## config.mk

```make
export PLATFORM = ihp-sg13g2
export DESIGN_NAME = request_resolver_8259
export DESIGN_NICKNAME = d
export VERILOG_FILES = /design/src/rtl/pic8259_pkg.sv /design/src/rtl/priority_resolver_8259.sv /design/src/rtl/request_resolver_8259.sv
export SDC_FILE = /design/constraint.sdc
export NUM_CORES = 1
export LEC_CHECK = 0
export BUFFER_PORTS_ARGS = -buffer_cell sg13g2_buf_4
export CELL_PAD_IN_SITES_DETAIL_PLACEMENT = 1
export CELL_PAD_IN_SITES_GLOBAL_PLACEMENT = 1
export CORE_ASPECT_RATIO = 1.4
export CORE_MARGIN = 30
export CORE_UTILIZATION = 40
export CTS_BUF_LIST = sg13g2_buf_2 sg13g2_buf_4 sg13g2_buf_8
export DETAILED_ROUTE_END_ITERATION = 10
export PLACE_DENSITY_LB_ADDON = 0.1
export SETUP_SLACK_MARGIN = 0.15
export SLEW_MARGIN = 5
export SYNTH_ARGS = -nofsm -noshare
export SYNTH_HDL_FRONTEND = slang
export SYNTH_SLANG_ARGS = --single-unit
```

## constraint.sdc

```tcl
create_clock -name clock -period 1.95 [get_ports clock]
set_input_delay 0.195 -clock clock [delete_from_list [all_inputs] [get_ports clock]]
set_output_delay 0.195 -clock clock [all_outputs]
set_load 0.03 [all_outputs]
```

## src/rtl/pic8259_pkg.sv

```systemverilog
// Shared 8259 types and helpers: acknowledge-sequence states and the
// rotate / isolate primitives used by the request and in-service stages.
package pic8259_pkg;

  typedef enum logic [1:0] {
    ST_IDLE  = 2'd0,
    ST_ACK1  = 2'd1,
    ST_WAIT2 = 2'd2,
    ST_ACK2  = 2'd3
  } ack_state_t;

  // Rotate an 8-bit level vector right by n positions.
  function automatic logic [7:0] rotate_right(input logic [7:0] v, input logic [2:0] n);
    return (v >> n) | (v << (4'd8 - {1'b0, n}));
  endfunction

  // Rotate an 8-bit level vector left by n positions.
  function automatic logic [7:0] rotate_left(input logic [7:0] v, input logic [2:0] n);
    return (v << n) | (v >> (4'd8 - {1'b0, n}));
  endfunction

  // Keep only the lowest set bit (bit 0 is the highest priority after rotation).
  function automatic logic [7:0] resolv_priority(input logic [7:0] v);
    return v & (~v + 8'd1);
  endfunction

  // Encode a one-hot level vector into its 3-bit level number.
  function automatic logic [2:0] onehot_to_index(input logic [7:0] v);
    logic [2:0] idx;
    idx = '0;
    for (int i = 0; i < 8; i++) begin
      if (v[i]) idx = 3'(i);
    end
    return idx;
  endfunction

endpackage

```

## src/rtl/priority_resolver_8259.sv

```systemverilog
// Combinational priority resolver: masks IRR, picks the highest-priority
// pending level under rotation and compares it with the level in service.
module priority_resolver_8259
  import pic8259_pkg::*;
(
  input  logic [7:0] interrupt_request_register,
  input  logic [7:0] interrupt_mask,
  input  logic [2:0] priority_rotate,
  input  logic [7:0] highest_level_in_service,
  output logic [7:0] resolved_request,
  output logic       request_pending,
  output logic       interrupt_wanted
);

  logic [2:0] shift;
  logic [7:0] masked_request;
  logic [7:0] request_rot;
  logic [7:0] service_rot;

  // Highest-priority level (rotate+1) lands on bit 0 after rotating right.
  assign shift = priority_rotate + 3'd1;

  // Resolve the winner and decide whether it should interrupt the CPU.
  always_comb begin
    masked_request   = interrupt_request_register & ~interrupt_mask;
    request_rot      = resolv_priority(rotate_right(masked_request, shift));
    service_rot      = resolv_priority(rotate_right(highest_level_in_service, shift));
    resolved_request = rotate_left(request_rot, shift);
    request_pending  = |request_rot;
    // Both vectors are one-hot in the rotated domain: a smaller value means
    // a higher priority, so a plain magnitude compare is "strictly higher".
    interrupt_wanted = request_pending &&
                       ((service_rot == 8'd0) || (request_rot < service_rot));
  end

endmodule

```

## src/rtl/request_resolver_8259.sv

```systemverilog
// 8259 request stage: IRR capture, priority resolution, INTA# sequencing,
// vector drive and AEOI pulse generation.
//
// Strobe semantics toward the in-service stage: latch_in_service is a
// single-cycle valid with no back-pressure; interrupt is meaningful only
// while it is high. end_of_interrupt is likewise a one-cycle pulse and the
// two never coincide. vector_out is meaningful only while vector_enable is 1.
module request_resolver_8259
  import pic8259_pkg::*;
(
  input  logic       clock,
  input  logic       reset,
  input  logic [7:0] interrupt_request_pin,
  input  logic       level_or_edge_triggering,
  input  logic [7:0] interrupt_mask,
  input  logic [2:0] priority_rotate,
  input  logic [7:0] highest_level_in_service,
  input  logic       interrupt_acknowledge_n,
  input  logic       auto_eoi,
  input  logic [4:0] vector_base,
  output logic       interrupt_out,
  output logic       latch_in_service,
  output logic [7:0] interrupt,
  output logic [7:0] end_of_interrupt,
  output logic [7:0] vector_out,
  output logic       vector_enable,
  output logic [7:0] interrupt_request_register,
  output ack_state_t debug_state
);

  logic [7:0] pin_q;
  logic       inta_q;
  logic [7:0] irr_next;
  ack_state_t state, state_next;
  logic [2:0] level;
  logic       spurious;
  logic [7:0] resolved_request;
  logic       request_pending;
  logic       interrupt_wanted;
  logic       inta_fall;
  logic       inta_rise;
  logic       ack_start;
  logic       grant;

  priority_resolver_8259 u_resolver (
    .interrupt_request_register (interrupt_request_register),
    .interrupt_mask             (interrupt_mask),
    .priority_rotate            (priority_rotate),
    .highest_level_in_service   (highest_level_in_service),
    .resolved_request           (resolved_request),
    .request_pending            (request_pending),
    .interrupt_wanted           (interrupt_wanted)
  );

  assign inta_fall   = inta_q & ~interrupt_acknowledge_n;
  assign inta_rise   = ~inta_q & interrupt_acknowledge_n;
  assign ack_start   = (state == ST_IDLE) && inta_fall;
  assign grant       = ack_start && request_pending;
  assign debug_state = state;

  // Acknowledge sequence: two INTA# pulses, vector driven during the second.
  always_comb begin
    state_next = state;
    case (state)
      ST_IDLE:  if (inta_fall) state_next = ST_ACK1;
      ST_ACK1:  if (inta_rise) state_next = ST_WAIT2;
      ST_WAIT2: if (inta_fall) state_next = ST_ACK2;
      ST_ACK2:  if (inta_rise) state_next = ST_IDLE;
      default:  state_next = ST_IDLE;
    endcase
  end

  // IRR update: edge or level capture, then the grant clear overrides any set.
  always_comb begin
    irr_next = interrupt_request_register;
    for (int i = 0; i < 8; i++) begin
      if (level_or_edge_triggering)
        irr_next[i] = interrupt_request_pin[i];
      else if (!pin_q[i] && interrupt_request_pin[i])
        irr_next[i] = 1'b1;
      else if (!interrupt_request_pin[i])
        irr_next[i] = 1'b0;
    end
    if (grant) irr_next = irr_next & ~resolved_request;
  end

  // State, IRR, frozen level and registered strobes.
  always_ff @(posedge clock or posedge reset) begin
    if (reset) begin
      state                      <= ST_IDLE;
      pin_q                      <= '0;
      inta_q                     <= 1'b1;
      interrupt_request_register <= '0;
      level                      <= '0;
      spurious                   <= 1'b0;
      latch_in_service           <= 1'b0;
      interrupt                  <= '0;
      interrupt_out              <= 1'b0;
    end else begin
      state                      <= state_next;
      pin_q                      <= interrupt_request_pin;
      inta_q                     <= interrupt_acknowledge_n;
      interrupt_request_register <= irr_next;
      latch_in_service           <= grant;
      interrupt                  <= grant ? resolved_request : 8'd0;
      // INT stays low for the whole acknowledge sequence.
      interrupt_out              <= (state_next == ST_IDLE) && interrupt_wanted;
      if (ack_start) begin
        level    <= request_pending ? onehot_to_index(resolved_request) : 3'd7;
        spurious <= ~request_pending;
      end
    end
  end

  // Vector drive during ACK2 and the AEOI pulse on the closing INTA# rise.
  always_comb begin
    vector_enable    = 1'b0;
    vector_out       = '0;
    end_of_interrupt = '0;
    if (state == ST_ACK2) begin
      vector_enable = 1'b1;
      vector_out    = {vector_base, level};
      if (inta_rise && auto_eoi && !spurious)
        end_of_interrupt = 8'd1 << level;
    end
  end

endmodule

```

==> flow_summary.ini, run 1 <==
[cts]
root_buffer = buf_8
cts_tree = built
clkTransAtPathRegs_ns = 0.03
cts_made_buffers = 9
cts_buffer_depth = 2
clkLatencyLatePin_ns = 0.17
htreeDepth = 3
cts_hold_buffers = 0
cts.sinks = 33

[min_path]
hp-start = interrupt_request_pin[0]
hold-path-cell-count = 1
hp-class = in2reg
min_to = pin_q[0]

[synth]
synth_top_area_cell = dfrbpq_1
synthCells = 412
yosysUniqueCellTypes = 37
ys_seq_area_share_pct = 28.1
syn-num-nets = 449
netlist_area_sq_mm = 0.00576
ys_warn_count = 1
synth_top_area_share_pct = 28.1
synth-seq-cells = 33
avgSynthCellArea_sq_um = 14.0
yosys-top-cells-area = dfrbpq_1 (28%), mux4_1 (7.9%), o21ai_1 (5.7%)

[floorplanning]
io_pins = 74
die_y_microns = 202
die_w_microns = 161
initial_utilization_pct = 40.8
nWellTaps = 0
core_region_area_sq_mm = 0.0141
fp.dieArea_sq_mm = 0.0326
rows = 37

[finish]
final_cell_mix = buf_1 (134), buf_4 (77), o21ai_1 (36)
num_antenna_cells = 0
drive_gt1_share_pct = 26.3
area_growth_pct = 42.8
fin_area_sq_mm = 0.00822
final_common_cell = buf_1
fill_cells = 1062
fin_nets = 674
final-seq-area_sq_mm = 0.00163
multi_input_area_sq_mm = 0.00373

[place]
io_buffers = 73
placed_cell_area_sq_mm = 0.00749
place_hpwl_microns = 16700
pre_cts_ws_ns = -0.189
place_congestion = 0.559

[setup_path]
crit_path_end_kind = register
worstRegToRegCells = 16
start_kind = register
timing.rr.start = interrupt_request_register[5]
critical_path_required_ns = 2.00
cp_max_fo = 6
r2r_slack_ns = 0.02
arrival_ns = 1.98
path_class = reg2reg
r2r_end = interrupt_request_register[7]

[sta]
max_freq_mhz = 517
setup_slack_ns = 0.0150
max_slew_margin_pct = 88.7
hold_violations = 0
rsz0062_at_grt = true
clock_skew_ns = 0.00221
worst_pin_slew_ns = 0.282
fin_crit_ns = 1.93
drv_fanout = 0
maxSlewViolCount = 0
fin_crit_sh_pct = 99.2
setup_viol = 0

[routing]
drcViolationCount = 0
via_count = 4223
routedWlPerCell_microns = 32.0
finalWirelength_microns = 20600
routed_via_density = 6.58
drt_first_iter_violations = 362
drt_first_pass_iters = 6
ant_nets = 0

[job]
drv_cap = 0

[power_and_ir_drop]
p_per_area_mw_per_mm2 = 296
p_leak_nw = 347
irDropWorstVdd_mv = 4.07

[grt]
overflow = 0
first_global_vias = 4069
antenna_found_initial = 0
grt_first_pass_wirelength_microns = 29900
grt_max_degree = 9
groute.usage.overall_pct = 8.13

[status]
status = complete, no violations
logic make-up after synthesis:
kind of cell / count (synthesis) / synth area share [%]
AO/OA/AOI/OAI: 109 / 19.6
AND/OR/NAND/NOR: 191 / 31.6
multiplexers: 23 / 11.4
XOR/XNOR: 2 / 0.504
flip-flops: 33 / 28.1
buffers and inverters: 54 / 8.89
Yosys cell counts (all sizes together):
cell and n:
o21ai 36, buf 34, nand2 34, dfrbpq 33, nor2 29, a21oi 27
a22oi 25, nand2b 21, inv 20, nand3 19, nor2b 19, and2 18
nand4 14, a21o 12, mux4 12, nor4 12, mux2 11, nor3 10
a221oi 9, and4 4, nand3b 3, or3 3, or2 2, or4 2
xnor2 2, and3 1
power breakdown:
| part | switching [mW] | internal, mW | total (mW) |
|---|---|---|---|
| clock network | 0.194 | 0.349 | 0.543 |
| logic | 0.456 | 0.387 | 0.843 |
| registers | 0.0455 | 1.00 | 1.05 |
| total | 0.696 | 1.74 | 2.44 |
cell type report:
class                      instances  share of cell area [%]
sequential                        33                    19.8
clock inverter                     7                   0.463
multi-input combinational        325                    45.4
inverter                          20                    1.41
timing repair buffer             248                    30.4
clock buffer                       9                    2.58
timing repair:
action	CTS	global route
endpoints found under the setup margin	20	20
pin swaps	18	28
setup buffers	31	9
gates resized for setup	34	14
critical path, cell delays in order, from the launching register on:
cell	delay, ns
dfrbpq_2	0.19
nor2b_2	0.09
buf_4	0.10
a22oi_1	0.12
nand3_1	0.13
buf_1	0.10
buf_1	0.06
buf_1	0.07
a21oi_2	0.12
nor3_2	0.07
buf_8	0.08
nand3_1	0.08
buf_1	0.10
nand3_1	0.12
o21ai_1	0.13
buf_4	0.13
nor2b_2	0.10
registers in the layout, indices dropped and copies added (netlist names):
name / count
interrupt_out: 1
interrupt: 8
spurious: 1
level: 3
inta_q: 1
latch_in_service: 1
interrupt_request_register: 8
debug_state: 2
pin_q: 8
per-stage QoR:
stage	util, %	setup TNS, ns	cells	hold WS [ns]	total power [mW]
floorplan	-	0	412	0.227	1.49
global placement	53.2	-0.596	586	0.276	1.80
detailed placement	53.2	-1.21	586	0.284	1.83
CTS	57.5	0	633	0.108	2.42
global route	58.3	-0.710	642	0.0966	2.55
finish	58.3	0	642	0.116	2.44
how the worst max path moves through the flow:
stage,from,to,slack [ns]
6_report,interrupt_request_register[5],interrupt_request_register[7],0.02
5_1_grt,priority_rotate[0],interrupt_request_register[7],-0.14
4_1_cts,interrupt_request_register[6],interrupt[5],0.12
3_5_place_dp,priority_rotate[0],interrupt_request_register[7],-0.19
3_3_place_gp,interrupt_mask[5],interrupt_request_register[7],-0.13
2_1_floorplan,interrupt_request_register[4],level[2],0.17
per-layer routing:
metal	global-route usage (%)	wire (microns)
Metal2	22.3	10800
Metal4	0.964	1990
Metal3	10.6	7780
Metal5	0	10
No activity file was read; power rests on OpenSTA's default activity.
==> run 2: changes to the inputs <==
- ABC_AREA: unset -> 1
- CORE_UTILIZATION: 40 -> 42
==> run 2 against run 1 <==
Against the previous run:
- clock power down 36%
- sequential power about the same
- synthesized cell count up 15%
- cell count rose by 2.8%
- non-clock buffer count shrank 54
- maximum frequency is 5.8% higher
- critical path depth rose by 1
- sequential cell count unchanged
- largest cell class unchanged
- largest power group unchanged
==> flow_summary.ini, run 2 <==
[routing]
wl_metal4_microns = 1160
routed_via_density = 6.04
routedWlPerCell_microns = 28.2
via_count = 3988
wl_metal2_microns = 10500
ant_nets = 0
drt_first_pass_iters = 5
dr.max_layer_used = Metal5
wl_metal3_microns = 6880
finalWirelength_microns = 18600
drt_first_iter_violations = 328
drcViolationCount = 0

[setup_path]
path_class = reg2reg
start_kind = register
critical_path_required_ns = 2.06
arrival_ns = 1.94
cp_max_fo = 5
crit_path_end_kind = register

[sta]
fin_crit_sh_pct = 93.8
rsz0062_at_grt = true
finalSetupTns_ns = 0
hold_violations = 0
clock_skew_ns = 0.00238
max_freq_mhz = 547
drv_fanout = 0
fin_crit_ns = 1.83
setup_slack_ns = 0.121
whs_ns = 0.0570
max_slew_margin_pct = 90.4
worst_pin_slew_ns = 0.242
setup_viol = 0
maxSlewViolCount = 0

[grt]
overflow = 0
grt_max_degree = 9
antenna_found_initial = 0
grt_first_pass_wirelength_microns = 26500
groute.usage.overall_pct = 7.95
first_global_vias = 3723

[power_and_ir_drop]
irDropWorstVdd_mv = 2.70
p_leak_nw = 282
switching_share_pct = 30.9
p_switching_mw = 0.690
power_frac_comb_pct = 36.6
p_int_mw = 1.54
p_per_area_mw_per_mm2 = 299
power_frac_clock_pct = 15.7
p_seq_share_pct = 47.7

[synth]
synth_top_area_share_pct = 30.5
yosysMostFrequentCell = nand2_1
synth_top_area_cell = dfrbpq_1
yosys-top-cells-area = dfrbpq_1 (30%), nand2_1 (15%), nand3_1 (13%)
ys_warn_count = 1
yosysUniqueCellTypes = 30
ys_seq_area_share_pct = 30.5
synth-seq-cells = 33
synth_common_cells = nand2_1 (111), nand3_1 (77), inv_1 (51)
synthCells = 472
synthFlopType = dfrbpq_1
avgSynthCellArea_sq_um = 11.2
syn-num-nets = 509
netlist_area_sq_mm = 0.00530

[place]
pre_cts_ws_ns = -0.150
place_congestion = 0.577
placed_cell_area_sq_mm = 0.00672
place_hpwl_microns = 14900
io_buffers = 73

[floorplanning]
die_w_microns = 155
initial_utilization_pct = 42.4
fp.dieArea_sq_mm = 0.0299
die_y_microns = 193
nWellTaps = 0
rows = 35
io_pins = 74
core_region_area_sq_mm = 0.0125

[cts]
cts_made_buffers = 9
htreeDepth = 3
clkLatencyLatePin_ns = 0.23
cts_tree = built
cts_buffer_depth = 2
root_buffer = buf_4
cts.sinks = 33
clkTransAtPathRegs_ns = 0.04

[finish]
fin_nets = 692
fin_area_sq_mm = 0.00747
num_antenna_cells = 0
area_growth_pct = 40.9
drive_gt1_share_pct = 26.2
final_common_cell = buf_1
final_cell_mix = buf_1 (99), nand2_1 (93), buf_4 (82)
top_regs = interrupt (8), interrupt_request_register (8), pin_q (8)

[status]
status = complete, no violations

[min_path]
hp-class = in2reg

[job]
drv_cap = 0
run 2: final cells by class:
cell class | count | area, sq um
clock buffer | 9 | 131
clock inverter | 7 | 38.1
fill | 988 | 5040
inverter | 56 | 343
multi-input combinational | 361 | 3260
sequential | 33 | 1630
timing repair buffer | 194 | 2060
run 2: metal layers:
layer / GRT usage, % / up-vias
Metal5: 0 / -
Metal3: 10.3 / 153
Metal4: 0.448 / 2
Metal1: - / 1927
Metal2: 22.6 / 1906
run 2: through the flow:
step / utilization (%) / total power [mW] / std cells
finish: 59.7 / 2.23 / 660
detailed placement: 53.7 / 1.80 / 596
global placement: 53.7 / 1.78 / 596
global route: 59.7 / 2.35 / 660
CTS: 55.8 / 2.17 / 620
floorplan: - / 1.49 / 472
run 2: power by group through the flow:
stage | registers (mW) | logic (mW) | clock network (mW)
after floorplan | 1.09 | 0.401 | 0
after global placement | 1.06 | 0.717 | 0
after detailed placement | 1.07 | 0.736 | 0
after CTS | 1.06 | 0.750 | 0.356
after global routing | 1.07 | 0.896 | 0.384
final | 1.06 | 0.816 | 0.350
run 2: what timing repair did:
action | in CTS | in global routing
hold buffers | 0 | 0
endpoints found under the setup margin | 7 | 20
pin swaps | 5 | 26
hold endpoints to repair | 0 | 0
gates resized for setup | 7 | 55
setup buffers | 8 | 40
run 2: cells by family (layout without fill, tap and decap cells):
kind of cell	after synthesis	in the layout	synth area share [%]
AND/OR/NAND/NOR	292	292	45.7
buffers and inverters	78	266	10.7
AO/OA/AOI/OAI	67	67	12.6
flip-flops	33	33	30.5
XOR/XNOR	2	2	0.548
run 2: worst paths after layout:
kind                                                    start                            end  slack [ns]  cells past startpoint
worst min-delay path                 interrupt_request_pin[0]                       pin_q[0]        0.06                      1
max in group asynchronous                               reset                       pin_q[6]        1.12                      4
worst min register to register                       pin_q[2]  interrupt_request_register[2]        0.26                      1
worst max register to register  interrupt_request_register[3]                       level[2]        0.12                     17
min in group asynchronous                               reset                   interrupt[7]        0.33                      2
worst max-delay path            interrupt_request_register[3]                       level[2]        0.12                     17
run 2: critical path: stages, from the launching register on:
cell and delay (ns):
dfrbpq_2 0.22, nand3_1 0.17, buf_2 0.13, buf_1 0.07, nand3_1 0.04, nand3_1 0.10
nand3_1 0.11, buf_1 0.11, buf_1 0.08, buf_1 0.08, nor3_2 0.04, nand2_1 0.05
inv_2 0.04, nor2_2 0.07, buf_2 0.10, nand3_1 0.11, nor2_2 0.11, a21oi_2 0.08
==> run 3: changes to the inputs <==
- clock period: 1.95 -> 1.8 ns (I/O delays scaled with it)
==> run 3 against run 2 <==
Against the previous run:
- clock-buffer cell count is the same
- combinational power grew 13%
- die area is the same
- largest power group unchanged
- critical path type unchanged
- clock skew grew 0.0020 ns
- highest routed layer unchanged
==> flow_summary.ini, run 3 (synthesis gave the netlist of run 2 again) <==
[finish]
area_growth_pct = 47.7
final_common_cell = buf_1
fin_nets = 715
drive_gt1_share_pct = 29.9
fin_util_pct = 62.6
top_regs = interrupt (8), interrupt_request_register (8), pin_q (8)
fill_cells = 991
num_antenna_cells = 0
final_cell_mix = buf_1 (108), buf_4 (91), nand2_1 (86)

[setup_path]
crit_chain = nand3_1 -> buf_4 -> nand3_1 -> nand2_1 -> nand2_2 -> nand2_2 -> nand2_2 -> nor2_2 -> buf_2 -> nand3_1 -> buf_4 -> buf_8 -> a21oi_2 -> nand2b_1 -> nor2_2 -> buf_1 -> o21ai_1 -> a21oi_1
path_class = reg2reg
critPathSlowestCell = dfrbpq_2
r2r_end = interrupt_request_register[3]
worstRegToRegCells = 18
crit_path_end_kind = register
start_kind = register
r2r_slack_ns = 0.02
cpPeakStageDelay_ns = 0.22
timing.rr.start = interrupt_request_register[2]
arrival_ns = 1.89
critical_path_required_ns = 1.90
cp_max_fo = 5

[routing]
via_count = 4055
drcViolationCount = 0
drt_first_pass_iters = 5
ant_nets = 0
finalWirelength_microns = 18700
routed_via_density = 5.94
routedWlPerCell_microns = 27.4
drt_first_iter_violations = 232

[floorplanning]
die_w_microns = 155
io_pins = 74
rows = 35
nWellTaps = 0
die_y_microns = 193
core_region_area_sq_mm = 0.0125
initial_utilization_pct = 42.4
fp.dieArea_sq_mm = 0.0299

[cts]
cts_buffer_depth = 2
cts_hold_buffers = 0
cts_tree = built
clkLatencyLatePin_ns = 0.22
clkTransAtPathRegs_ns = 0.04
cts.sinks = 33
root_buffer = buf_4
cts_made_buffers = 9
htreeDepth = 3

[sta]
whs_ns = 0.0472
max_slew_margin_pct = 90.8
rsz0062_at_grt = true
drv_fanout = 0
worst_pin_slew_ns = 0.231
clock_skew_ns = 0.00440
setup_slack_ns = 0.0150
maxSlewViolCount = 0
hold_violations = 0
setup_viol = 0
fin_crit_sh_pct = 99.2
finalSetupTns_ns = 0
max_freq_mhz = 560
fin_crit_ns = 1.78

[min_path]
hp-class = in2reg
hp-start = interrupt_request_pin[4]
min_to = pin_q[4]
hold-path-cell-count = 1

[grt]
grt_max_degree = 9
antenna_found_initial = 0
metal2_usage_pct = 23.5
overflow = 0
first_global_vias = 3892
grt_first_pass_wirelength_microns = 27400
groute.usage.overall_pct = 8.17
metal3_usage_pct = 10.7
top_usage_layer = Metal2
use_metal4_pct = 0.0618

[place]
io_buffers = 73
place_congestion = 0.568
pre_cts_ws_ns = -0.261
place_hpwl_microns = 15000

[power_and_ir_drop]
p_per_area_mw_per_mm2 = 313
irDropWorstVdd_mv = 3.85
p_leak_nw = 260

[status]
status = complete, no violations

[job]
drv_cap = 0
-- run 3: cell types whose count changed in the layout (fill, tap and decap cells not counted), sizes merged --
cell,change
buf,+23
-- run 3: repair_timing --
action | in CTS | in global routing
setup buffers | 15 | 23
resized for setup | 26 | 56
pin swaps | 25 | 29
setup endpoints to repair | 19 | 21
-- run 3: through the flow --
| stage | area [sq um] | total power, mW | std cells |
|---|---|---|---|
| detailed placement | 7010 | 1.98 | 629 |
| CTS | 7410 | 2.39 | 660 |
| global route | 7830 | 2.57 | 683 |
| global placement | 7010 | 1.96 | 629 |
| floorplan | 5310 | 1.62 | 472 |
| finish | 7830 | 2.45 | 683 |
-- run 3: where the power goes --
| group | switching (mW) | internal (mW) | total, mW |
|---|---|---|---|
| Combinational | 0.524 | 0.401 | 0.925 |
| Clock | 0.185 | 0.195 | 0.380 |
| Sequential | 0.0473 | 1.10 | 1.15 |
| Total | 0.756 | 1.70 | 2.45 |
-- run 3: critical path, delay by kind of cell (launching register included) --
family          cells  cell delay, ns
flops               1            0.22
simple gates       10            0.76
compound gates      3            0.21
buf+inv             5            0.48
-- run 3: worst max path at each step --
stage	end	start	slack, ns
after detailed placement	level[1]	priority_rotate[0]	-0.26
after global placement	level[1]	priority_rotate[0]	-0.24
after global routing	level[0]	interrupt_request_register[4]	-0.11
final	interrupt_request_register[3]	interrupt_request_register[2]	0.02
after floorplan	level[1]	priority_rotate[2]	0.15
after CTS	level[1]	interrupt_request_register[7]	0.13
-- run 3: per-layer routing --
layer   vias up  wire length [microns]
Metal5        -                      1
Metal4        2                   1100
Metal3      157                   7120
Metal2     1918                  10500
Metal1     1978                      -
-- run 3: cell type report --
| cell class | count | area (sq um) | share of cell area (%) |
|---|---|---|---|
| inverter | 56 | 337 | 4.31 |
| sequential | 33 | 1630 | 20.8 |
| multi-input combinational | 361 | 3340 | 42.7 |
| clock inverter | 7 | 38.1 | 0.487 |
| timing repair buffer | 217 | 2350 | 30.0 |
| clock buffer | 9 | 131 | 1.67 |
